[src/rtl/call_register.sv]
`timescale 1ns/1ps
// call_register
//   Turns raw detector / pushbutton inputs of a 12-channel intersection into
//   clean call requests for the light controller. Each input is synchronized
//   (2 flops) and then debounced. A channel's call is cleared while that
//   channel shows green/walk. Locking channels keep their call until they are
//   served. The block also tracks per-channel wait time, flags starvation,
//   and reports the oldest pending call.
//
// Ports
//   CLK          in   1   rising-edge clock
//   rst          in   1   asynchronous, active-low reset
//   raw_det      in  12   unsynchronized inputs: [3:0] through W,E,N,S;
//                         [7:4] left-turn W,E,N,S; [11:8] pedestrian W,E,N,S
//   lights       in  24   channel i code at [2i+1:2i]; 2'b10 = green/walk.
//                         Assumed synchronous to CLK.
//   call         out 12   registered per-channel request
//   starve       out 12   registered: call pending >= MAX_WAIT cycles
//   oldest_idx   out  4   registered index of the pending call that has waited longest
//   oldest_valid out  1   registered: any call pending
module call_register #(
  parameter int unsigned DEB_CYCLES = 4,      // 1..15
  parameter int unsigned MAX_WAIT   = 200,    // 1..255
  parameter logic [11:0] LOCK_MASK  = 12'hF00
) (
  input  logic        CLK,
  input  logic        rst,
  input  logic [11:0] raw_det,
  input  logic [23:0] lights,
  output logic [11:0] call,
  output logic [11:0] starve,
  output logic [3:0]  oldest_idx,
  output logic        oldest_valid
);

  localparam logic [3:0] DEB_LAST = 4'(DEB_CYCLES - 1);
  localparam logic [7:0] WAIT_TH  = 8'(MAX_WAIT);

  logic [11:0]      r_s1;
  logic [11:0]      r_s2;
  logic [11:0]      r_deb;
  logic [11:0][3:0] r_deb_cnt;
  logic [11:0][7:0] r_wait;
  logic [11:0]      r_call;
  logic [11:0]      r_starve;
  logic [3:0]       r_oldest_idx;
  logic             r_oldest_valid;

  logic [11:0]      w_served;
  logic [11:0]      w_call_next;
  logic [11:0]      w_starve_next;
  logic [3:0]       w_best_idx;
  logic [7:0]       w_best_wait;
  logic             w_found;

  always_comb begin
    w_served      = '0;
    w_call_next   = '0;
    w_starve_next = '0;
    for (int i = 0; i < 12; i++) begin
      w_served[i] = (lights[2*i +: 2] == 2'b10);
      // Serving always wins over a new request on the same edge.
      if (w_served[i])
        w_call_next[i] = 1'b0;
      else if (LOCK_MASK[i])
        w_call_next[i] = r_call[i] | r_deb[i];
      else
        w_call_next[i] = r_deb[i];
      // Uses the next call value so starve drops on the same edge as call.
      w_starve_next[i] = (r_wait[i] >= WAIT_TH) & w_call_next[i];
    end
  end

  // Longest-waiting pending call; strict '>' keeps the lowest index on ties.
  always_comb begin
    w_best_idx  = '0;
    w_best_wait = '0;
    w_found     = 1'b0;
    for (int i = 0; i < 12; i++) begin
      if (r_call[i] && (!w_found || (r_wait[i] > w_best_wait))) begin
        w_found     = 1'b1;
        w_best_idx  = 4'(i);
        w_best_wait = r_wait[i];
      end
    end
  end

  always_ff @(posedge CLK or negedge rst) begin
    if (!rst) begin
      r_s1           <= '0;
      r_s2           <= '0;
      r_deb          <= '0;
      r_deb_cnt      <= '0;
      r_wait         <= '0;
      r_call         <= '0;
      r_starve       <= '0;
      r_oldest_idx   <= '0;
      r_oldest_valid <= 1'b0;
    end else begin
      r_s1 <= raw_det;
      r_s2 <= r_s1;
      for (int i = 0; i < 12; i++) begin
        // deb flips only after s2 disagrees for DEB_CYCLES consecutive edges.
        if (r_s2[i] != r_deb[i]) begin
          if (r_deb_cnt[i] == DEB_LAST) begin
            r_deb[i]     <= ~r_deb[i];
            r_deb_cnt[i] <= '0;
          end else begin
            r_deb_cnt[i] <= r_deb_cnt[i] + 4'd1;
          end
        end else begin
          r_deb_cnt[i] <= '0;
        end
        // Wait counter saturates at 255.
        if (!r_call[i])
          r_wait[i] <= '0;
        else if (r_wait[i] != 8'hFF)
          r_wait[i] <= r_wait[i] + 8'd1;
      end
      r_call         <= w_call_next;
      r_starve       <= w_starve_next;
      r_oldest_idx   <= w_best_idx;
      r_oldest_valid <= w_found;
    end
  end

  assign call         = r_call;
  assign starve       = r_starve;
  assign oldest_idx   = r_oldest_idx;
  assign oldest_valid = r_oldest_valid;

endmodule
[config.mk]
export PLATFORM = ihp-sg13g2
export DESIGN_NAME = call_register
export DESIGN_NICKNAME = d
export VERILOG_FILES = /design/src/rtl/call_register.sv
export SDC_FILE = /design/constraint.sdc
export NUM_CORES = 1
export LEC_CHECK = 0
export ABC_CLOCK_PERIOD_IN_PS = 13890
export BUFFER_PORTS_ARGS = -buffer_cell sg13g2_buf_4
export CAP_MARGIN = 20
export CORE_ASPECT_RATIO = 1.1
export CORE_MARGIN = 35
export CORE_UTILIZATION = 41
export DETAILED_ROUTE_END_ITERATION = 10
export GPL_ROUTABILITY_DRIVEN = 0
export PLACE_DENSITY_LB_ADDON = 0.15
export SYNTH_ARGS = -nofsm -noshare
export SYNTH_HDL_FRONTEND = slang
export SYNTH_SLANG_ARGS = --single-unit
[constraint.sdc]
create_clock -name CLK -period 13.89 [get_ports CLK]
set_clock_uncertainty 0.05 [all_clocks]
set_input_delay 1.389 -clock CLK [delete_from_list [all_inputs] [get_ports CLK]]
set_output_delay 1.389 -clock CLK [all_outputs]
set_load 0.05 [all_outputs]
# Yosys cells after proc, flatten, opt, wreduce, memory -nomap -nowiden

Index checks and enable logic that the tools add are counted.

Add/subtract/negate cells: 24
Multiply operators: 0
Div/mod/pow operators: 0
Order comparisons: 23
Eq/ne operators: 60
Shift-type cells: 0
Mux-type cells: 94
Bitwise operators: 28
Reductions and logical operators: 45

Operator list:

| kind                                                     | count |
|---|---|
| 2-to-1 mux 8 bit                                         | 35 |
| 2-to-1 mux 4 bit                                         | 34 |
| adder 8 x 1 -> 8 bit, second input constant              | 12 |
| greater-or-equal comparator 8 bit, second input constant | 12 |
| != test 8 bit, second input constant                     | 12 |
| > comparator 8 bit                                       | 11 |
| adder 4 x 1 -> 4 bit, second input constant              | 12 |
| equality test 4 x 2 -> 1 bit, second input constant      | 12 |
| 2-to-1 mux 1 bit                                         | 25 |
| equality test 2 bit, second input constant               | 12 |
| != test 2 x 1 -> 1 bit, second input constant            | 12 |
| AND reduction 2 bit                                      | 12 |
| AND 1 bit                                                | 12 |
| != test 1 bit                                            | 12 |
| inverter 1 bit                                           | 12 |
| logical AND 1 bit                                        | 11 |
| zero test 1 bit                                          | 11 |
| logical OR 1 bit                                         | 11 |
| bitwise OR 1 bit                                         | 4 |

Bits in registers: 209
Bits in latches: 0
RAM bits: 0
ROM bits: 0
Input bits: 38
Output and inout bits: 29
Word-level logic and storage cells: 316
Memories: 0

# Longest topological paths before layout

Gate-level depths: netlist of the first run.

Depth after elaboration: 45
Mapped depth: 73
Gate-level depth less buffers: 47

# Worst setup path before layout of the first run

OpenSTA, ideal clock, no wires.

Kind: register to register
Start: register r_call[0] (netlist: call[0])
End: register r_oldest_idx[0] (netlist: oldest_idx[0])
Arrival: 7.850 ns
Data required time: 13.721 ns
Slack: 5.871 ns
Stages on the path, launching flop included: 68
Path buffers: 21
Path through: dfrbpq_1 buf_8 inv_4 buf_4 a221oi_1 nor4_2 mux2_2 nand2_2 mux2_2 nor4_2 a21o_1 buf_4 a22oi_1 nand3b_1 a221oi_1 buf_4 mux2_1 buf_4 [32 not listed] mux2_2 buf_4 a221oi_1 or3_1 a21o_1 buf_8 mux2_1 buf_8 a221oi_1 a221oi_1 buf_4 buf_8 o21ai_1 a21o_1 nand3_1 a22oi_1 o21ai_1 a21o_1

Longest elaborated chain between the ends: 45

Ends and longest elaborated chain:

| what                                                         | RTL line | RTL |
|---|---|---|
| from (decl)                                                  | 44       | `logic [11:0] r_call;` |
| from (signal assigned)                                       | 120      | `r_call <= w_call_next;` |
| 2-to-1 mux 8 bit / 2-to-1 mux 1 bit (equally long branches)  | 80       | `if (r_call[i] && (!w_found \|\| (r_wait[i] > w_best_wait))) begin` |
| > comparator 8 bit / zero test 1 bit (equally long branches) | 80       |  |
| logical OR 1 bit                                             | 80       |  |
| logical AND 1 bit                                            | 80       |  |
| 2-to-1 mux 8 bit / 2-to-1 mux 1 bit (equally long branches)  | 80       |  |
| > comparator 8 bit / zero test 1 bit (equally long branches) | 80       |  |
| logical OR 1 bit                                             | 80       |  |
| logical AND 1 bit                                            | 80       |  |
| [30 not listed]                                              | -        |  |
| logical OR 1 bit                                             | 80       |  |
| logical AND 1 bit                                            | 80       |  |
| 2-to-1 mux 8 bit / 2-to-1 mux 1 bit (equally long branches)  | 80       |  |
| > comparator 8 bit / zero test 1 bit (equally long branches) | 80       |  |
| logical OR 1 bit                                             | 80       |  |
| logical AND 1 bit                                            | 80       |  |
| 2-to-1 mux 4 bit (*)                                         | 80       |  |
| net w_best_idx[0]                                            | 52       | `logic [3:0] w_best_idx;` |
| to (signal assigned)                                         | 122      | `r_oldest_idx <= w_best_idx;` |
| to (decl)                                                    | 46       | `logic [3:0] r_oldest_idx;` |

The timed path passes the listed nets; every way through them passes the cells marked *.
A chain may end at the register's enable or synchronous reset.

# Worst setup path in the final report of the first run

Start: register r_call[0] (netlist: call[0])
End: register r_oldest_idx[1] (netlist: oldest_idx[1])

The elaborated chain is that of the path after synthesis.

==> flow_summary.ini, run 1 <==
[status]
outcome = finished, final reports clean

[sta]
slew_headroom = 0.808
rsz0062_at_grt = no
fin_crit_ns = 10.97
fmax_mhz = 91.2
fin_setup_tns_ns = 0
hold_viol = 0
worst_slew_pin_slew_ns = 0.483
finalMaxSlewViolations = 0
fin_crit_sh = 0.790
drv_fanout = 0
setup_viol = 0

[routing]
via_per_inst = 6.62
drtAntennaViolNets = 0
first_pass_iters = 4
metal2_length_um = 28700
wl_metal3_um = 26100
wl_per_cell_um = 29.2
drc_errors = 0
drt_wl_total_um = 57100
via_count = 12961
dr.first_iter.drc_count = 761
dr_wl_metal4_um = 2240

[logic_synthesis]
synthTopCellsByArea = dfrbpq_1, nor2_1, xnor2_1
synth_cells = 1944
syn-cell-area_um2 = 28300
synth_cell_types = 42
yosysTopAreaCell = dfrbpq_1
ys_seq_elements = 209
netlist.area_leader.share = 0.362
yosys-top-cells-count = nor2_1, dfrbpq_1, nand2_1
synthMuxAreaShare = 0.0606
ys.flop_type = dfrbpq_1
ys_seq_area_frac = 0.362
yosys_warnings = 1
syn_avg_cell_area_um2 = 14.5
synth_compound_area_frac = 0.126
yosysMostFrequentCell = nor2_1
syn-num-nets = 1982
synth_comb_area_leader = simple AND/OR/NAND/NOR gates
synthSimpleGateAreaFrac = 0.252
synth_xor_area_frac = 0.0699

[worst_setup_path]
cp_max_fo = 8
crit_top_cell = buf_1
worst_path_largest_cell_delay_ns = 0.43
r2r.worst_path.cells = 60
critical_path_class = reg -> reg
worstPathArrival_ns = 11.11
reg2reg_slack_ns = 2.92
required_ns = 14.03
end_kind = flip-flop
slowest_stage = a221oi_1
startpoint_type = flip-flop
r2r-end = oldest_idx[1]
r2r-start = call[0]

[floorplanning]
dieArea_um2 = 111000
die_w_um = 320
core_um2 = 68100
ios = 67
taps = 0
floorplan.rows = 72
die_h_um = 345
start_util = 0.415

[global_route]
grt_overflow = 0
grt_pass1_wl_um = 88900
grt_usage = 0.0662
antenna_found_initial = 1
grt_max_degree = 9
grt_pass1_vias = 13217

[clock_network]
cts-resized-gates = 0
cts_buffers = 32
root_buffer = buf_8
cts_max_level = 2
cts.sinks = 209
clk_path_buf_depth = 3
insertion_delay_ns = 0.32
postCtsSetupRepairBufs = 0
cts_tree = built
hold_buffers = 0
clkTransAtPathRegs_ns = 0.03

[worst_hold_path]
hold_start = r_s1[2]
hold_depth = 0
hold_path_class = reg -> reg
min_to = r_s2[2]

[placement]
dp_hpwl_um = 45000
portBuffers = 66

[finish]
final_nets = 1995
diodes = 0
drive_gt1_frac = 0.0766
areaGrowthSynthToFinish_pct = 1.29

[run]
maxCapViolCount = 0
[worst max-delay path: cells and delay by family, from the launching register on]
| kind | cells | cell delay [ns] |
|---|---|---|
| AO/OA/AOI/OAI | 23 | 3.99 |
| buffers and inverters | 14 | 2.72 |
| AND/OR/NAND/NOR | 16 | 2.36 |
| multiplexers | 5 | 1.26 |
| XOR/XNOR | 2 | 0.23 |
| flip-flops | 1 | 0.21 |
[through the flow]
stage / instance area [um^2] / hold WS, ns / setup slack [ns] / instances / util
detailed placement: 27200 / 0.134 / 3.12 / 1923 / 0.399
floorplan: 28300 / 0.134 / 5.87 / 1944 / -
global placement: 27200 / 0.134 / 3.56 / 1923 / 0.399
global route: 28600 / 0.144 / 2.10 / 1958 / 0.421
finish: 28600 / 0.141 / 2.92 / 1958 / 0.421
CTS: 28600 / 0.142 / 3.07 / 1958 / 0.421
[per-layer routing]
metal / GRT usage / up-vias / part of all wire
Metal4: 0.00299 / 0 / 0.039
Metal1: - / 6658 / -
Metal2: 0.157 / 5996 / 0.50
Metal3: 0.110 / 307 / 0.46
Metal5: 0 / - / 0
[layout make-up]
| class | count | area, um^2 |
|---|---|---|
| sequential | 209 | 10200 |
| clock buffer | 34 | 1430 |
| multi-input combinational | 1396 | 14400 |
| inverter | 129 | 724 |
| fill | 4298 | 39400 |
| clock inverter | 1 | 5.44 |
| timing repair buffer | 189 | 1850 |
[cell families after synthesis]
family	after synthesis
AOI/OAI and AO/OA	349
xor gates and xnor gates	136
DFF	209
and+or+nand+nor	818
buffers and inverters	339
muxes	93
[sequential cells by signal (all words and copies together), names as in the netlist]
register	cells
starve	12
r_s1	12
r_deb_cnt	48
oldest_valid	1
r_deb	12
r_s2	12
oldest_idx	4
r_wait	96
call	12
[worst max-delay path by stage]
stage,from,end,slack [ns],cells past startpoint
3_3_place_gp,call[0],oldest_idx[1],3.56,60
3_5_place_dp,call[0],oldest_idx[1],3.12,60
6_report,call[0],oldest_idx[1],2.92,60
4_1_cts,call[0],oldest_idx[1],3.07,60
5_1_grt,call[0],oldest_idx[1],2.10,60
2_1_floorplan,call[0],oldest_idx[0],5.87,67
[cell usage in the layout, fill, tap and decap left out, drive strengths merged, types with 19 or more instances in the layout]
cell type	count
a21o	27
a21oi	94
a221oi	37
a22oi	32
and2	65
buf	223
dfrbpq	209
inv	130
mux2	93
nand2	173
nand2b	47
nand3	59
nand3b	24
nand4	31
nor2	241
nor2b	25
nor3	77
nor4	19
o21ai	159
or2	23
xnor2	112
xor2	24
Power of run 1 is left out: the tool's default activity adds up to more than one toggle a clock period on the data nets, which glitch-free logic cannot reach.
==> run 2, diff against run 1 <==
--- a/config.mk
+++ b/config.mk
@@ -5,7 +5,7 @@
 export SDC_FILE = /design/constraint.sdc
 export NUM_CORES = 1
 export LEC_CHECK = 0
-export ABC_CLOCK_PERIOD_IN_PS = 13890
+export ABC_CLOCK_PERIOD_IN_PS = 9100
 export BUFFER_PORTS_ARGS = -buffer_cell sg13g2_buf_4
 export CAP_MARGIN = 20
 export CORE_ASPECT_RATIO = 1.1
==> constraint.sdc (replaced) <==
create_clock -name CLK -period 9.1 [get_ports CLK]
set_clock_uncertainty 0.05 [all_clocks]
set_input_delay 0.91 -clock CLK [delete_from_list [all_inputs] [get_ports CLK]]
set_output_delay 0.91 -clock CLK [all_outputs]
set_load 0.05 [all_outputs]
==> run 2 against run 1 <==
Utilization rose by 0.89 points. Global-route usage barely moved. First-iteration DRC count down 18%. Critical path depth up 1. Setup slack worse by 2.4 ns. Largest cell class unchanged. Via count up 1.1%. Fmax up 29%.
==> flow_summary.ini, run 2 (synthesized netlist as in run 1, its figures left out) <==
[global_route]
grt_usage = 0.0659
grt_max_degree = 9
grt_pass1_wl_um = 88600
grt_overflow = 0
antenna_found_initial = 0
grt_pass1_vias = 13312

[worst_hold_path]
hold_path_class = reg -> reg

[finish]
final_cell_mix = nor2_1, dfrbpq_1, nand2_1
reg_top3 = r_wait: 96 flops, r_deb_cnt: 48 flops
final_common_cell = nor2_1
areaGrowthSynthToFinish_pct = 3.44
largest_register_ffs = 96
design_area_um2 = 29200
final_nets = 2059
diodes = 0
instances_no_fill = 2022
drive_gt1_frac = 0.0979
largest-register = r_wait

[sta]
setup_viol = 0
fmax_mhz = 117
fin_crit_ns = 8.54
fin_crit_sh = 0.938
hold_viol = 0
slew_headroom = 0.841
worst_slew_pin_slew_ns = 0.400
finalMaxSlewViolations = 0
drv_fanout = 0
fin_setup_tns_ns = 0
hold_ws_ns = 0.127

[clock_network]
cts_max_level = 2
clk_path_buf_depth = 3
insertion_delay_ns = 0.32
clkTransAtPathRegs_ns = 0.03
root_buffer = buf_8
cts.sinks = 209
cts_buffers = 32
cts_tree = built

[floorplanning]
ios = 67
die_h_um = 345
start_util = 0.415
floorplan.rows = 72
taps = 0
dieArea_um2 = 111000
die_w_um = 320
core_um2 = 68100

[worst_setup_path]
startpoint_type = flip-flop
worst_path_largest_cell_delay_ns = 0.26
cp_num_buf_inv = 14
worstPathArrival_ns = 8.69
end_kind = flip-flop
critPathTopFamily = compound AO/OA/AOI/OAI gates
critical_path_class = reg -> reg
slowest_stage = a221oi_1
required_ns = 9.25
cp_max_fo = 8

[placement]
dp_hpwl_um = 44700
portBuffers = 66
placed_cells = 1947
post_dp_cell_area_um2 = 27400

[routing]
via_per_inst = 6.48
dr.first_iter.drc_count = 624
wl_per_cell_um = 28.1
first_pass_iters = 5
drc_errors = 0
via_count = 13104
drtAntennaViolNets = 0
drt_wl_total_um = 56800

[status]
outcome = finished, final reports clean

[run]
maxCapViolCount = 0
run 2: changes by cell type in the layout (fill, tap and decap cells not counted), moves of 5 or more:
| cell | before | now |
|---|---|---|
| buf_1 | 123 | 162 |
| buf_2 | 0 | 21 |
| dfrbpq_1 | 209 | 203 |
| dfrbpq_2 | 0 | 6 |
| a21o_1 | 25 | 20 |
| a21o_2 | 2 | 7 |
run 2: area by class of cell:
| class | instances | area [um^2] |
|---|---|---|
| Clock buffer | 34 | 1430 |
| Clock inverter | 1 | 5.44 |
| Fill cell | 4214 | 38800 |
| Inverter | 129 | 724 |
| Multi-Input combinational cell | 1396 | 14400 |
| Sequential cell | 209 | 10200 |
| Timing Repair Buffer | 253 | 2400 |
run 2: path summary, 6_finish.rpt:
path | end | startpoint | slack, ns | cells past startpoint
worst min register to register | r_s2[10] | r_s1[10] | 0.13 | 0
worst max-delay path | oldest_idx[0] | r_wait[6] | 0.56 | 61
max in group asynchronous | r_deb_cnt[20] | rst | 6.36 | 10
min in group asynchronous | r_deb_cnt[36] | rst | 0.77 | 1
worst min-delay path | r_s2[10] | r_s1[10] | 0.13 | 0
worst max register to register | oldest_idx[0] | r_wait[6] | 0.56 | 61
run 2: metrics by stage:
step                      worst slack (ns)  utilization
final                                0.563        0.429
after global routing               -0.0302        0.429
after CTS                          0.00670        0.424
after detailed placement            -0.179        0.403
after global placement               0.104        0.403
after floorplan                       1.08            -
run 2: metal layers:
layer	vias up	routed length, um	GRT usage
Metal5	-	1	0
Metal4	2	2180	0.00288
Metal3	305	26200	0.111
Metal2	6013	28400	0.155
Metal1	6784	-	-
run 2: what timing repair did:
action                     in CTS  in global routing
gates resized for setup         7                 34
setup endpoints to repair       4                  4
setup buffers                   4                 36
pin swaps                       3                 26
hold buffers                    0                  0
Power of run 2 is left out for the same reason.
==> run 3, diff against run 2 <==
--- a/config.mk
+++ b/config.mk
@@ -5,6 +5,7 @@
 export SDC_FILE = /design/constraint.sdc
 export NUM_CORES = 1
 export LEC_CHECK = 0
+export ABC_AREA = 1
 export ABC_CLOCK_PERIOD_IN_PS = 9100
 export BUFFER_PORTS_ARGS = -buffer_cell sg13g2_buf_4
 export CAP_MARGIN = 20
==> run 3 against run 2 <==
The run now ends with negative setup slack unresolved. Fmax shrank 7.9%. Global-route usage shrank 0.65 points. Critical path depth grew 65. Cell count shrank 4.3%. Non-clock buffer count shrank 3. Die area shrank 16%. Design area shrank 9.9%. Wire length shrank 24%. First-iteration DRC count shrank 26%. Via count shrank 15%. Critical endpoint is now oldest_idx[3].
==> flow_summary.ini, run 3 <==
[status]
outcome = complete, but fails checks
violations = negative setup slack

[worst_setup_path]
crit_top_cell = nand2_2
r2r-start = call[0]
cp_max_fo = 8
r2r-end = oldest_idx[3]
reg2reg_slack_ns = -0.17
worstPathArrival_ns = 9.42
required_ns = 9.25
startpoint_type = flip-flop
r2r.worst_path.cells = 126
critical_path_class = reg -> reg
end_kind = flip-flop
worst_path_largest_cell_delay_ns = 0.21
slowest_stage = dfrbpq_2

[sta]
drv_fanout = 0
slew_headroom = 0.887
finalMaxSlewViolations = 0
rsz0062_at_grt = yes
setup_viol = 4
worst_slew_pin_slew_ns = 0.282
fin_crit_sh = 1.02
fin_crit_ns = 9.27
fmax_mhz = 108
hold_viol = 0
setup_ws_ns = -0.166

[clock_network]
cts_tree = built
insertion_delay_ns = 0.31
cts_max_level = 2
cts.sinks = 209
root_buffer = buf_8
clk_path_buf_depth = 3
hold_buffers = 0
cts_buffers = 32
clkTransAtPathRegs_ns = 0.03

[finish]
reg_top3 = r_wait: 96 flops, r_deb_cnt: 48 flops
seqCellArea_um2 = 10200
final_common_cell = nand2_1
largest-register = r_wait
largest_register_ffs = 96
final_nets = 1972
drive_gt1_frac = 0.162
final_cell_mix = nand2_1, inv_1, dfrbpq_1
multiInputGateArea_um2 = 10700
diodes = 0
areaGrowthSynthToFinish_pct = 16.2
fill_cells = 3303

[routing]
wl_per_cell_um = 22.4
drt_wl_total_um = 43400
wl_metal3_um = 18700
first_pass_iters = 4
drc_errors = 0
via_per_inst = 5.77
dr_wl_metal4_um = 929
drtAntennaViolNets = 0
dr.first_iter.drc_count = 460
via_count = 11169
metal2_length_um = 23800

[global_route]
grt_max_degree = 9
grt_overflow = 0
grt_pass1_wl_um = 67500
antenna_found_initial = 0
grt_pass1_vias = 11016
grt_usage = 0.0594

[logic_synthesis]
ys.flop_type = dfrbpq_1
synth_cell_types = 29
syn-num-nets = 1737
syn_avg_cell_area_um2 = 13.3
netlist.area_leader.share = 0.452
syn-cell-area_um2 = 22700
yosys-top-cells-count = nand2_1, inv_1, dfrbpq_1
ys_seq_elements = 209
synthTopCellsByArea = dfrbpq_1, nand2_1, nand3_1
synth_cells = 1699
ys_seq_area_frac = 0.452
yosysTopAreaCell = dfrbpq_1
yosysMostFrequentCell = nand2_1
yosys_warnings = 1

[worst_hold_path]
hold_start = r_s1[2]
hold_depth = 0
min_to = r_s2[2]
hold_path_class = reg -> reg

[run]
maxCapViolCount = 0

[placement]
dp_hpwl_um = 34000
portBuffers = 66
pre_cts_ws_ns = -0.484

[floorplanning]
ios = 67
dieArea_um2 = 93100
core_um2 = 54100
die_h_um = 317
start_util = 0.419
floorplan.rows = 64
taps = 0
die_w_um = 294
-- run 3: worst max-delay path, delay by kind of cell (launching register included) --
kind / cells / cell delay [ns]
compound gates: 6 / 0.64
xor+xnor: 1 / 0.09
buf+inv: 27 / 2.20
flops: 1 / 0.21
simple gates: 92 / 5.99
-- run 3: per-layer routing --
layer   GRT usage  share of wire  vias to the layer above
Metal4          0          0.021                        0
Metal1          -              -                     6053
Metal5          0              0                        -
Metal3     0.0955           0.43                      188
Metal2      0.147           0.55                     4928
-- run 3: what timing repair did --
item	in CTS	in global routing
pin swaps	9	53
gates resized for setup	24	101
setup endpoints to repair	4	4
setup buffers	32	57
-- run 3: area by class of cell --
type / count / share of cell area
multi-input cells: 1207 / 0.406
clock buffers: 34 / 0.0544
flip-flops and latches: 209 / 0.389
repair buffers: 250 / 0.102
inverters: 234 / 0.0487
clock inverters: 1 / 0.000207
-- run 3: worst max-delay path by stage --
stage	start	to	slack [ns]	cells past startpoint
detailed placement	call[0]	oldest_idx[2]	-0.48	124
global route	call[0]	oldest_idx[3]	-1.04	125
finish	call[0]	oldest_idx[3]	-0.17	126
global placement	call[0]	oldest_idx[2]	-0.32	124
floorplan	call[0]	oldest_idx[2]	0.58	125
CTS	call[0]	oldest_idx[2]	0.004	123
-- run 3: through the flow --
step                utilization  hold slack (ns)  area [um^2]  instances  TNS [ns]
floorplan                     -            0.134        22700       1699         0
global placement          0.437            0.134        23600       1814     -1.15
detailed placement        0.437            0.134        23600       1814     -1.78
CTS                       0.470            0.138        25400       1880         0
global route              0.487            0.141        26300       1935     -3.96
finish                    0.487            0.139        26300       1935    -0.503
-- run 3: kinds of logic (layout without fill, tap and decap cells) --
kind of cell,Yosys count,after routing,synth area share
flops,209,209,0.452
xor+xnor,28,28,0.0179
buf+inv,283,519,0.0892
mux,2,2,0.00160
compound gates,255,255,0.104
simple gates,922,922,0.335
Power of run 3 is left out for the same reason.
